This design was run with a modified .lib file in place of the original IHP SG13G2 PDK's. Gate delays, capacitances and power were changed (see the excerpt below), so these are not the results of the original IHP SG13G2. The PDK's .lef, .gds and wire RC files are unchanged.

==> src/rtl/not_not_pkg.sv <==
// not_not_pkg: shared state, result codes and score limit for round_judge.
// round_limit() is used only when ROUND_JUDGE_SPEEDUP_EN is defined.
package not_not_pkg;

    typedef enum logic [2:0] {
        S_IDLE,
        S_ROUND,
        S_WAIT,
        S_JUDGE,
        S_SHOW,
        S_GAME_OVER
    } state_t;

    typedef enum logic [1:0] {
        RES_NONE    = 2'b00,
        RES_CORRECT = 2'b01,
        RES_WRONG   = 2'b10,
        RES_TIMEOUT = 2'b11
    } result_t;

    localparam logic [6:0] SCORE_MAX = 7'd99;

    // Round shortens by one second per ten points but never below two seconds.
    function automatic logic [3:0] round_limit(input logic [6:0] score, input int secs);
        int v;
        v = secs - int'(score / 7'd10);
        return (v < 2) ? 4'd2 : 4'(v);
    endfunction

endpackage

==> src/rtl/button_edge.sv <==
// button_edge: 2-flop synchronizer for an active-low button plus press (1->0) detect.
module button_edge (
    input  logic clock,
    input  logic reset,
    input  logic btn_n,
    output logic press
);

    logic [2:0] sync;

    always_ff @(posedge clock or negedge reset)
        if (!reset) sync <= 3'b111;
        else        sync <= {sync[1:0], btn_n};

    // sync[1] is the synchronized level, sync[2] its previous value.
    assign press = sync[2] & ~sync[1];

endmodule

==> src/rtl/round_judge.sv <==
// round_judge: timed answer-check game round controller with score, lives and result display.
// Define ROUND_JUDGE_SPEEDUP_EN to shorten rounds as the score grows.
module round_judge
    import not_not_pkg::*;
#(
    parameter int TICK_CYCLES = 50000000,
    parameter int ROUND_SECS  = 9,
    parameter int SHOW_CYCLES = 100000000,
    parameter int START_LIVES = 3
) (
    input  logic       clock,
    input  logic       reset,
    input  logic       start_n,
    input  logic       submit_n,
    input  logic [3:0] expected,
    input  logic [3:0] answer,
    output logic       next_round,
    output logic [3:0] time_left,
    output logic [6:0] score,
    output logic [1:0] lives,
    output logic [1:0] result,
    output logic       game_over
);

    localparam int PW = (TICK_CYCLES > 1) ? $clog2(TICK_CYCLES) : 1;
    localparam int SW = (SHOW_CYCLES > 1) ? $clog2(SHOW_CYCLES) : 1;
    localparam logic [PW-1:0] TICK_MAX = PW'(TICK_CYCLES - 1);
    localparam logic [SW-1:0] SHOW_MAX = SW'(SHOW_CYCLES - 1);
    localparam logic [1:0] LIVES0 = 2'(START_LIVES);

    state_t state, state_nx;
    logic [PW-1:0] presc, presc_nx;
    logic [SW-1:0] show_cnt, show_nx;
    logic [3:0] time_nx, limit;
    logic [6:0] score_nx;
    logic [1:0] lives_nx, lives_dec, result_nx;
    logic start_ev, submit_ev;

    button_edge u_start (
        .clock (clock),
        .reset (reset),
        .btn_n (start_n),
        .press (start_ev)
    );

    button_edge u_submit (
        .clock (clock),
        .reset (reset),
        .btn_n (submit_n),
        .press (submit_ev)
    );

`ifdef ROUND_JUDGE_SPEEDUP_EN
    assign limit = round_limit(score, ROUND_SECS);
`else
    assign limit = 4'(ROUND_SECS);
`endif

    assign lives_dec  = (lives == 2'd0) ? 2'd0 : lives - 2'd1;
    assign next_round = state == S_ROUND;
    assign game_over  = state == S_GAME_OVER;

    always_comb begin
        state_nx  = state;
        presc_nx  = presc;
        show_nx   = '0;
        time_nx   = time_left;
        score_nx  = score;
        lives_nx  = lives;
        result_nx = result;
        case (state)
            S_IDLE, S_GAME_OVER:
                if (start_ev) begin
                    state_nx = S_ROUND;
                    score_nx = '0;
                    lives_nx = LIVES0;
                end
            S_ROUND: begin
                time_nx   = limit;
                presc_nx  = '0;
                result_nx = RES_NONE;
                state_nx  = S_WAIT;
            end
            // A submit wins over a simultaneous final wrap.
            S_WAIT:
                if (submit_ev) state_nx = S_JUDGE;
                else if (presc == TICK_MAX) begin
                    presc_nx = '0;
                    time_nx  = time_left - 4'd1;
                    if (time_left == 4'd1) begin
                        result_nx = RES_TIMEOUT;
                        lives_nx  = lives_dec;
                        state_nx  = S_SHOW;
                    end
                end else presc_nx = presc + 1'b1;
            S_JUDGE: begin
                if (answer == expected) begin
                    result_nx = RES_CORRECT;
                    score_nx  = (score == SCORE_MAX) ? score : score + 7'd1;
                end else begin
                    result_nx = RES_WRONG;
                    lives_nx  = lives_dec;
                end
                state_nx = S_SHOW;
            end
            S_SHOW:
                if (show_cnt == SHOW_MAX) state_nx = (lives == 2'd0) ? S_GAME_OVER : S_ROUND;
                else show_nx = show_cnt + 1'b1;
            default: state_nx = S_IDLE;
        endcase
    end

    always_ff @(posedge clock or negedge reset)
        if (!reset) begin
            state     <= S_IDLE;
            presc     <= '0;
            show_cnt  <= '0;
            time_left <= '0;
            score     <= '0;
            lives     <= LIVES0;
            result    <= RES_NONE;
        end else begin
            state     <= state_nx;
            presc     <= presc_nx;
            show_cnt  <= show_nx;
            time_left <= time_nx;
            score     <= score_nx;
            lives     <= lives_nx;
            result    <= result_nx;
        end

endmodule

==> config.mk <==
export PLATFORM = ihp-sg13g2
export DESIGN_NAME = round_judge
export DESIGN_NICKNAME = d
export VERILOG_FILES = /design/src/rtl/not_not_pkg.sv /design/src/rtl/button_edge.sv /design/src/rtl/round_judge.sv
export SDC_FILE = /design/constraint.sdc
export NUM_CORES = 1
export LEC_CHECK = 0
export ABC_AREA = 1
export BUFFER_PORTS_ARGS = -buffer_cell sg13g2_buf_2
export CAP_MARGIN = 25
export CORE_ASPECT_RATIO = 1.75
export CORE_MARGIN = 22
export CORE_UTILIZATION = 40
export CTS_CLUSTER_DIAMETER = 30
export CTS_CLUSTER_SIZE = 6
export DETAILED_ROUTE_END_ITERATION = 6
export HOLD_SLACK_MARGIN = 0.15
export LIB_FILES = /design/modified/sg13g2_stdcell_typ_1p20V_25C.lib
export SLEW_MARGIN = 20
export SYNTH_ARGS = -nofsm -noshare
export SYNTH_HDL_FRONTEND = slang
export SYNTH_HIERARCHICAL = 1
export SYNTH_SLANG_ARGS = --single-unit
==> constraint.sdc <==
create_clock -name clock -period 1.29 [get_ports clock]
set_clock_uncertainty 0.05 [all_clocks]
set_input_delay 0.258 -clock clock [delete_from_list [all_inputs] [get_ports clock]]
set_output_delay 0.258 -clock clock [all_outputs]
set_load 0.05 [all_outputs]
==> ihp-sg13g2_excerpts/config.mk <==
# Excerpt of ihp-sg13g2/config.mk
# The design's config.mk overrides what is set with ?=.
export DONT_USE_CELLS += \
sg13g2_lgcp_1 \
sg13g2_sighold \
sg13g2_slgcp_1 \
sg13g2_dfrbp_2
export MIN_ROUTING_LAYER    ?= Metal2
export MAX_ROUTING_LAYER    ?= Metal5
==> ihp-sg13g2_excerpts/tech.lef <==
# Excerpt of ihp-sg13g2/lef/sg13g2_tech.lef
LAYER Metal2
  TYPE ROUTING ;
  DIRECTION VERTICAL ;
  PITCH 0.48 ;
  WIDTH 0.20 ;
END Metal2
LAYER Metal3
  TYPE ROUTING ;
  DIRECTION HORIZONTAL ;
  PITCH 0.42 ;
  WIDTH 0.20 ;
END Metal3
LAYER Metal4
  TYPE ROUTING ;
  DIRECTION VERTICAL ;
  PITCH 0.48 ;
  WIDTH 0.20 ;
END Metal4
LAYER Metal5
  TYPE ROUTING ;
  DIRECTION HORIZONTAL ;
  PITCH 0.42 ;
  WIDTH 0.20 ;
END Metal5
# Excerpt of ihp-sg13g2/lef/sg13g2_stdcell.lef
SITE CoreSite
  CLASS CORE ;
  SIZE 0.48 BY 3.78 ;
END CoreSite
==> ihp-sg13g2_excerpts/setRC.tcl <==
# Excerpt of ihp-sg13g2/setRC.tcl
# kohm/um and pF/um, for estimates until the routed wires are extracted.
set_layer_rc -layer Metal2 -resistance 2.53519E-03 -capacitance 1.69121E-04
set_layer_rc -layer Metal3 -resistance 1.54329E-03 -capacitance 1.82832E-04
set_layer_rc -layer Metal4 -resistance 6.31424E-04 -capacitance 1.66454E-04
set_layer_rc -layer Metal5 -resistance 6.84051E-04 -capacitance 8.57431E-05
set_wire_rc -signal -resistance 2.07259E-03 -capacitance 1.73072E-04
set_wire_rc -clock -resistance 2.48603E-03 -capacitance 1.44812E-04
==> ihp-sg13g2_excerpts/modified/cells.lib <==
/* Modified .lib (not the original IHP SG13G2 values) */
/* Excerpt of the modified library that the flow read. Cells: for some kinds of gate, the type with
   the most instances after synthesis. It also covers part of the worst setup path after layout.
   Delay tables are given for some arcs of that path, cut to the rows and columns near its slews and
   loads. Where several tables fit an arc's edges, the slowest sets its delay; tables that set no
   delay on this path are left out. Further tables are examples, with their first few index points
   only. Everything else is left out. */
/* /design/modified/sg13g2_stdcell_typ_1p20V_25C.lib (modified) */
library (sg13g2_stdcell_typ_1p20V_25C) {
  delay_model : table_lookup;
  capacitive_load_unit (1,pf);
  leakage_power_unit : "1pW";
  time_unit : "1ns";
  voltage_unit : "1V";
  nom_voltage : 1.2;
  power_lut_template (POWER_7x7ds1) {
    variable_1 : input_transition_time;
    variable_2 : total_output_net_capacitance;
  }
  lu_table_template (TIMING_DELAY_7x7ds1) {
    variable_1 : input_net_transition;
    variable_2 : total_output_net_capacitance;
  }
  power_lut_template (passive_POWER_7x1ds1) {
    variable_1 : input_transition_time;
  }
  cell (sg13g2_a21oi_1) {
    area : 9.072;
    cell_leakage_power : 124.78;
    pin (Y) {
      direction : "output";
      function : "!((A1*A2)+B1)";
      max_capacitance : 0.3;
      timing () {
        related_pin : "A1";
        timing_sense : negative_unate;
        timing_type : combinational;
        cell_rise (TIMING_DELAY_7x7ds1) {
          index_1 ("0.0186, 0.0966");
          index_2 ("0.001, 0.0234, 0.039");
          values ( \
            "0.0431574, 0.164407, 0.247237", \
            "0.066836, 0.194269, 0.277489" \
          );
        }
      }
    }
    pin (A1) {
      direction : "input";
      capacitance : 0.00355643;
    }
    pin (A2) {
      direction : "input";
      capacitance : 0.0035984;
    }
    pin (B1) {
      direction : "input";
      capacitance : 0.00339638;
    }
  }
  cell (sg13g2_and3_1) {
    area : 12.7008;
    cell_leakage_power : 142.262;
    pin (X) {
      direction : "output";
      function : "(A*B*C)";
      max_capacitance : 0.3;
      timing () {
        related_pin : "A";
        timing_sense : positive_unate;
        timing_type : combinational;
        cell_rise (TIMING_DELAY_7x7ds1) {
          index_1 ("0.0186, 0.0966");
          index_2 ("0.001, 0.0234, 0.039");
          values ( \
            "0.0683243, 0.125786, 0.159198", \
            "0.092492, 0.150342, 0.183972" \
          );
        }
      }
    }
    pin (A) {
      direction : "input";
      capacitance : 0.00296679;
    }
    pin (B) {
      direction : "input";
      capacitance : 0.00294186;
    }
    pin (C) {
      direction : "input";
      capacitance : 0.0029513;
    }
  }
  cell (sg13g2_buf_1) {
    area : 7.2576;
    cell_leakage_power : 153.341;
    pin (X) {
      direction : "output";
      function : "A";
      max_capacitance : 0.3;
    }
    pin (A) {
      direction : "input";
      capacitance : 0.00244446;
    }
  }
  cell (sg13g2_buf_4) {
    area : 14.5152;
    pin (X) {
      direction : "output";
      function : "A";
      max_capacitance : 1.2;
      timing () {
        related_pin : "A";
        timing_sense : positive_unate;
        timing_type : combinational;
        cell_rise (TIMING_DELAY_7x7ds1) {
          index_1 ("0.0186, 0.0966, 0.174");
          index_2 ("0.001, 0.0936, 0.156");
          values ( \
            "0.0538557, 0.111319, 0.144775", \
            "0.0855471, 0.143909, 0.177192", \
            "0.107972, 0.168214, 0.201368" \
          );
        }
      }
    }
    pin (A) {
      direction : "input";
      capacitance : 0.00399832;
    }
  }
  cell (sg13g2_dfrbpq_1) {
    area : 48.9888;
    cell_leakage_power : 469.675;
    pin (Q) {
      direction : "output";
      function : "IQ";
      max_capacitance : 0.3;
      timing () {
        related_pin : "CLK";
        timing_sense : non_unate;
        timing_type : rising_edge;
        cell_rise (TIMING_DELAY_7x7ds1) {
          index_1 ("0.0186, 0.0966");
          index_2 ("0.0234, 0.039, 0.0648");
          values ( \
            "0.166167, 0.198654, 0.252556", \
            "0.194776, 0.227351, 0.280984" \
          );
        }
      }
    }
    pin (CLK) {
      direction : "input";
      capacitance : 0.00290816;
      internal_power () {
        rise_power (passive_POWER_7x1ds1) {
          index_1 ("0.0186, 0.0966, 0.174");
          values ( \
            "0.0118201, 0.0114067, 0.011435" \
          );
        }
      }
    }
    pin (D) {
      direction : "input";
      capacitance : 0.0014906;
    }
    pin (RESET_B) {
      direction : "input";
      capacitance : 0.00534099;
    }
    ff (IQ,IQN) {
      clear : "RESET_B'";
      clocked_on : "CLK";
      next_state : "D";
    }
  }
  cell (sg13g2_inv_1) {
    area : 5.4432;
    cell_leakage_power : 93.2447;
    pin (Y) {
      direction : "output";
      function : "!(A)";
      max_capacitance : 0.3;
      timing () {
        related_pin : "A";
        timing_sense : negative_unate;
        timing_type : combinational;
        cell_rise (TIMING_DELAY_7x7ds1) {
          index_1 ("0.0186, 0.0966");
          index_2 ("0.001, 0.0234");
          values ( \
            "0.0152179, 0.0628237", \
            "0.0294767, 0.0942605" \
          );
        }
      }
      internal_power () {
        related_pin : "A";
        rise_power (POWER_7x7ds1) {
          index_1 ("0.0186, 0.0966, 0.174");
          index_2 ("0.001, 0.0234, 0.039");
          values ( \
            "0.00127543, 0.00164013, 0.00163511", \
            "0.00127505, 0.00143711, 0.00150151", \
            "0.00142918, 0.00139033, 0.00142923" \
          );
        }
      }
    }
    pin (A) {
      direction : "input";
      capacitance : 0.00344094;
    }
  }
  cell (sg13g2_nand2_1) {
    area : 7.2576;
    cell_leakage_power : 147.055;
    pin (Y) {
      direction : "output";
      function : "!(A*B)";
      max_capacitance : 0.3;
      timing () {
        related_pin : "A";
        timing_sense : negative_unate;
        timing_type : combinational;
        cell_rise (TIMING_DELAY_7x7ds1) {
          index_1 ("0.0186, 0.0966");
          index_2 ("0.001, 0.0234, 0.039");
          values ( \
            "0.0159026, 0.0608022, 0.0910672", \
            "0.0305939, 0.0906591, 0.122004" \
          );
        }
      }
    }
    pin (A) {
      direction : "input";
      capacitance : 0.00357855;
    }
    pin (B) {
      direction : "input";
      capacitance : 0.00369287;
    }
  }
  cell (sg13g2_nor2_1) {
    area : 7.2576;
    cell_leakage_power : 111.117;
    pin (Y) {
      direction : "output";
      function : "!(A+B)";
      max_capacitance : 0.3;
      timing () {
        related_pin : "B";
        timing_sense : negative_unate;
        timing_type : combinational;
        cell_fall (TIMING_DELAY_7x7ds1) {
          index_1 ("0.0186, 0.0966, 0.174");
          index_2 ("0.001, 0.0234");
          values ( \
            "0.0155765, 0.0523558", \
            "0.0306695, 0.0850445", \
            "0.038726, 0.109451" \
          );
        }
      }
      internal_power () {
        related_pin : "B";
        rise_power (POWER_7x7ds1) {
          index_1 ("0.0186, 0.0966");
          index_2 ("0.001, 0.0234, 0.039");
          values ( \
            "0.00182498, 0.00216632, 0.00216837", \
            "0.00175682, 0.00195938, 0.0019884" \
          );
        }
      }
    }
    pin (A) {
      direction : "input";
      capacitance : 0.00288865;
    }
    pin (B) {
      direction : "input";
      capacitance : 0.00277311;
    }
  }
  cell (sg13g2_nor2_2) {
    area : 10.8864;
    pin (Y) {
      direction : "output";
      function : "!(A+B)";
      max_capacitance : 0.3;
      timing () {
        related_pin : "B";
        timing_sense : negative_unate;
        timing_type : combinational;
        cell_rise (TIMING_DELAY_7x7ds1) {
          index_1 ("0.0186, 0.0966");
          index_2 ("0.001, 0.0234");
          values ( \
            "0.0220532, 0.0705152", \
            "0.0366253, 0.0946018" \
          );
        }
      }
    }
    pin (A) {
      direction : "input";
      capacitance : 0.00551315;
    }
    pin (B) {
      direction : "input";
      capacitance : 0.0053241;
    }
  }
  cell (sg13g2_nor3_2) {
    area : 16.3296;
    pin (Y) {
      direction : "output";
      function : "!(A+B+C)";
      max_capacitance : 0.6;
      timing () {
        related_pin : "C";
        timing_sense : negative_unate;
        timing_type : combinational;
        cell_rise (TIMING_DELAY_7x7ds1) {
          index_1 ("0.0186, 0.0966");
          index_2 ("0.001, 0.0468");
          values ( \
            "0.0328715, 0.180003", \
            "0.0493645, 0.200816" \
          );
        }
      }
    }
    pin (A) {
      direction : "input";
      capacitance : 0.00547171;
    }
    pin (B) {
      direction : "input";
      capacitance : 0.00546421;
    }
    pin (C) {
      direction : "input";
      capacitance : 0.00529326;
    }
  }
  cell (sg13g2_o21ai_1) {
    area : 9.072;
    cell_leakage_power : 125.374;
    pin (Y) {
      direction : "output";
      function : "!((A1+A2)*B1)";
      max_capacitance : 0.3;
      timing () {
        related_pin : "B1";
        timing_sense : negative_unate;
        timing_type : combinational;
        when : "(!A1 * A2)";
        cell_fall (TIMING_DELAY_7x7ds1) {
          index_1 ("0.0186, 0.0966, 0.174");
          index_2 ("0.001, 0.0234, 0.039");
          values ( \
            "0.0213727, 0.0877947, 0.132779", \
            "0.0359231, 0.115433, 0.161095", \
            "0.0436496, 0.139061, 0.18782" \
          );
        }
      }
    }
    pin (A1) {
      direction : "input";
      capacitance : 0.00384357;
    }
    pin (A2) {
      direction : "input";
      capacitance : 0.00380828;
    }
    pin (B1) {
      direction : "input";
      capacitance : 0.00365898;
    }
  }
  cell (sg13g2_xnor2_1) {
    area : 14.5152;
    cell_leakage_power : 257.092;
    pin (Y) {
      direction : "output";
      function : "!(A^B)";
      max_capacitance : 0.3;
      timing () {
        related_pin : "A";
        timing_sense : non_unate;
        timing_type : combinational;
        cell_rise (TIMING_DELAY_7x7ds1) {
          index_1 ("0.0186, 0.0966, 0.174");
          index_2 ("0.001, 0.0234");
          values ( \
            "0.0375333, 0.128626", \
            "0.0565371, 0.150822", \
            "0.0683426, 0.169993" \
          );
        }
      }
    }
    pin (A) {
      direction : "input";
      capacitance : 0.00792672;
    }
    pin (B) {
      direction : "input";
      capacitance : 0.00717452;
    }
  }
}
# results with the modified .lib
[The excerpt's cells in the synthesized netlist]
Instances and area
  nor2_1: number 85, area of all instances 616.9 um^2
  dfrbpq_1: number 77, area of all instances 3772.1 um^2
  inv_1: number 76, area of all instances 413.7 um^2
  nand2_1: number 47, area of all instances 341.1 um^2
  o21ai_1: number 27, area of all instances 244.9 um^2
  a21oi_1: number 14, area of all instances 127.0 um^2
  nor3_2: number 9, area of all instances 147.0 um^2
  nor2_2: number 7, area of all instances 76.2 um^2
  xnor2_1: number 6, area of all instances 87.1 um^2
  and3_1: number 4, area of all instances 50.8 um^2
  buf_1: number 4, area of all instances 29.0 um^2
  types not in the excerpt (13): number 106, area of all instances 1021.4 um^2
  total: number 462, area of all instances 6927.2 um^2

[Worst setup path after layout, arc by arc]
Loads are pin plus wire capacitance. Wire resistance can move a delay away from a plain table lookup.
Launch
  kind: reg2out
  launch clock arrival: 0.2183 ns
Arc by arc
  dfrbpq_1: pins CLK to Q, edge in and out rise to rise, wire delay to the input 0.0000 ns, slew at the input 0.0194 ns, load capacitance 0.0272 pF, arc delay 0.1741 ns
  nor2_2: pins A to Y, edge in and out rise to fall, wire delay to the input 0.0007 ns, slew at the input 0.0872 ns, load capacitance 0.0255 pF, arc delay 0.0637 ns
  inv_1: pins A to Y, edge in and out fall to rise, wire delay to the input 0.0001 ns, slew at the input 0.0433 ns, load capacitance 0.0100 pF, arc delay 0.0410 ns
  nor2_1: pins B to Y, edge in and out rise to fall, wire delay to the input 0.0000 ns, slew at the input 0.0378 ns, load capacitance 0.0133 pF, arc delay 0.0417 ns
  nor3_2: pins C to Y, edge in and out fall to rise, wire delay to the input 0.0001 ns, slew at the input 0.0371 ns, load capacitance 0.0087 pF, arc delay 0.0618 ns
  o21ai_1: pins B1 to Y, edge in and out rise to fall, wire delay to the input 0.0000 ns, slew at the input 0.0639 ns, load capacitance 0.0139 pF, arc delay 0.0724 ns
  nor2_2: pins B to Y, edge in and out fall to rise, wire delay to the input 0.0001 ns, slew at the input 0.0692 ns, load capacitance 0.0217 pF, arc delay 0.0817 ns
  buf_4: pins A to X, edge in and out rise to rise, wire delay to the input 0.0006 ns, slew at the input 0.0782 ns, load capacitance 0.0528 pF, arc delay 0.1100 ns
End of the path
  data arrival time: 0.8673 ns
  data required time: 0.9820 ns
  setup slack: 0.1147 ns

# results with the modified .lib
==> flow_metrics.tcl <==
set metrics [dict create \
    num_vias 3232 \
    fmax_ghz 0.851 \
    n_tap_cell 0 \
    area_growth_pct 20.1 \
    syn_avg_cell_area_um2 15.0 \
    finalCritPeriodShare 0.911 \
    hp-class "flop to flop" \
    critPathCapture "next_round" \
    power_frac_clock 0.285 \
    power.internal_mw 5.57 \
    ir_worst_vdd_v 0.00582 \
    status "finished, violations left" \
    r2r_end "show_cnt[25]$_DFF_PN0_" \
    drt_iter0_drc 150 \
    cp.arrival_ns 0.87 \
    sw_frac_of_total 0.269 \
    grt_max_degree 17 \
    max_slew_margin 0.928 \
    grt_pass1_wl_um 19200 \
    yosys_warnings 5 \
    crit-reg2reg-launch "show_cnt[0]$_DFF_PN0_" \
    avgViaCountPerCell 5.95 \
    cp_max_fo 5 \
    ys_types 24 \
    antenna_cells 0 \
    htreeDepth 4 \
    core_um2 16900 \
    hpwl_um 9100 \
    required_ns 0.98 \
    reg2reg_depth 9 \
    synth_top_cell_by_area "dfrbpq_1" \
    io_pins 29 \
    routed_wl_um 11700 \
    fin_util 0.492 \
    holdPathStages 1 \
    drv_fanout 1 \
    initial_utilization 0.410 \
    setup_tns_ns 0 \
    ys_ff_latch 77 \
    syn_inst 462 \
    drive_above_1_share 0.151 \
    cpPeakStageDelay_ns 0.17 \
    crit_start "state[2]$_DFFE_PN0P_" \
    die-area_um2 31300 \
    combinationalPowerShare 0.205 \
    period_needed_ns 1.18 \
    critPathKind "flop to primary output" \
    critPathLaunchType "flop" \
    io_buffers 28 \
    clk_pin_slew_ns 0.02 \
    crit_family "simple AND/OR/NAND/NOR gates" \
    cts.sinks 77 \
    crit_buf_inv 2 \
    tightest_slew_ns 0.180 \
    synth_area_leaders "dfrbpq_1 54%, nor2_1 8.9%, inv_1 6.0%" \
    final_cell_mix "83 x nor2_1, 77 x dfrbpq_1, 75 x inv_1" \
    cts_root_buf "buf_8" \
    cts_tree "built" \
    die_w_um 143 \
    die_h_um 218 \
    setup_ws_ns 0.115 \
    grt_remaining_overflow 0 \
    routabilityCongestion 0.480 \
    power_density_nw_per_um2 916 \
    yosysSeqAreaShare 0.545 \
    first_pass_iters 4 \
    clk_latency_ns 0.22 \
    rsz0062_at_grt "false" \
    r2r_slack_ns 0.12 \
    fin_nets 554 \
    leakage_nw 1030 \
    violations "fanout limit" \
    drc 0 \
    maxCapViolations 0 \
    worstPathCellList "nor2_2 > inv_1 > nor2_1 > nor3_2 > o21ai_1 > nor2_2 > buf_4" \
    first_global_vias 3148 \
    switching_power_mw 2.05 \
    avgRoutedWirePerCell_um 21.5 \
    antenna_found_initial 0 \
    setup_viol 0 \
    endpoint_kind "primary output" \
    ant_nets 0 \
    seq_power_share 0.510 \
    synth_top_area_share 0.545 \
    slowest_stage "dfrbpq_1" \
    clk_path_buf_depth 2 \
    cts_buffers 17 \
    mostFrequentLayoutCell "nor2_1" \
    hold_violations 0 \
    worst-path-stages 7 \
    rows 45 \
    maxSlewViolCount 0 \
    netlist_area_um2 6930 \
    synth_nets 474 \
    cpMostUsedCell "nor2_2" \
    gr-usage-all-layers 0.0550 \
    place_ws_ns 0.0763 \
]
[cell type report]
type                    count  area (um^2)
fillers                   999         8580
flip-flops and latches     77         3770
multi-input cells         303         2720
clock buffers              20          777
repair buffers             65          617
inverters                  78          430
[timing repair]
item,CTS,global route
gates resized for setup,2,4
hold endpoints to repair,6,2
setup buffers,1,2
pin swaps,1,2
endpoints found under the setup margin,1,15
hold buffers,6,1
[worst min path at each step]
| stage | endpoint | slack (ns) | start |
|---|---|---|---|
| 3_3_place_gp | u_submit/sync[1]$_DFF_PN1_ | 0.09 | u_submit/sync[0]$_DFF_PN1_ |
| 3_5_place_dp | u_start/sync[1]$_DFF_PN1_ | 0.09 | u_start/sync[0]$_DFF_PN1_ |
| 4_1_cts | score[1]$_DFFE_PN0P_ | 0.16 | reset |
| 2_1_floorplan | u_start/sync[1]$_DFF_PN1_ | 0.09 | u_start/sync[0]$_DFF_PN1_ |
| 6_report | show_cnt[0]$_DFF_PN0_ | 0.16 | show_cnt[0]$_DFF_PN0_ |
| 5_1_grt | show_cnt[0]$_DFF_PN0_ | 0.16 | show_cnt[0]$_DFF_PN0_ |
[Yosys cell counts]
cell type / instances
nor3_2: 9
dfrbpq_1: 77
nand3b_1: 3
inv_1: 76
nor4_1: 6
nand4_1: 9
nor2_2: 7
a21oi_1: 14
inv_2: 2
a22oi_1: 4
nor2b_2: 3
nand2_1: 47
o21ai_1: 27
nor2_1: 85
nand2b_1: 2
nor2b_1: 7
xnor2_1: 6
nand2_2: 1
nand2b_2: 1
and3_1: 4
nand3_1: 21
and2_1: 3
buf_1: 4
nor3_1: 44
[power groups by stage]
| stage | registers [mW] | logic [mW] | clock network (mW) |
|---|---|---|---|
| 2_1_floorplan | 4.01 | 0.927 | 0 |
| 3_3_place_gp | 3.90 | 1.48 | 0 |
| 3_5_place_dp | 3.91 | 1.50 | 0 |
| 4_1_cts | 3.88 | 1.54 | 2.22 |
| 5_1_grt | 3.90 | 1.75 | 2.31 |
| 6_report | 3.89 | 1.56 | 2.17 |
[registers in the layout, summed over array words and instances, names as in the netlist]
register and count:
state 3, time_left 4, lives 2, presc 26, u_submit/sync 3, result 2
score 7, show_cnt 27, u_start/sync 3
[metal layers]
layer / track usage / routed length (um)
Metal5: 0 / 0
Metal4: 0 / 216
Metal3: 0.0726 / 4050
Metal2: 0.156 / 7410
[cell families (layout without fill, tap and decap cells)]
| kind of cell | Yosys count | count (layout) | synth area share |
|---|---|---|---|
| buffers and inverters | 82 | 163 | 0.0660 |
| DFF | 77 | 77 | 0.545 |
| and+or+nand+nor | 252 | 252 | 0.317 |
| xor gates and xnor gates | 6 | 6 | 0.0126 |
| AOI/OAI and AO/OA | 45 | 45 | 0.0600 |
[through the flow]
step / hold WS [ns] / power [mW] / std cells / area, um^2
6_report: 0.159 / 7.62 / 543 / 8320
5_1_grt: 0.161 / 7.97 / 543 / 8320
4_1_cts: 0.155 / 7.65 / 540 / 8260
3_5_place_dp: 0.0884 / 5.40 / 513 / 7370
3_3_place_gp: 0.0881 / 5.38 / 513 / 7370
2_1_floorplan: 0.0869 / 4.93 / 462 / 6930
Note: power is estimated with default switching activity, not from simulation.
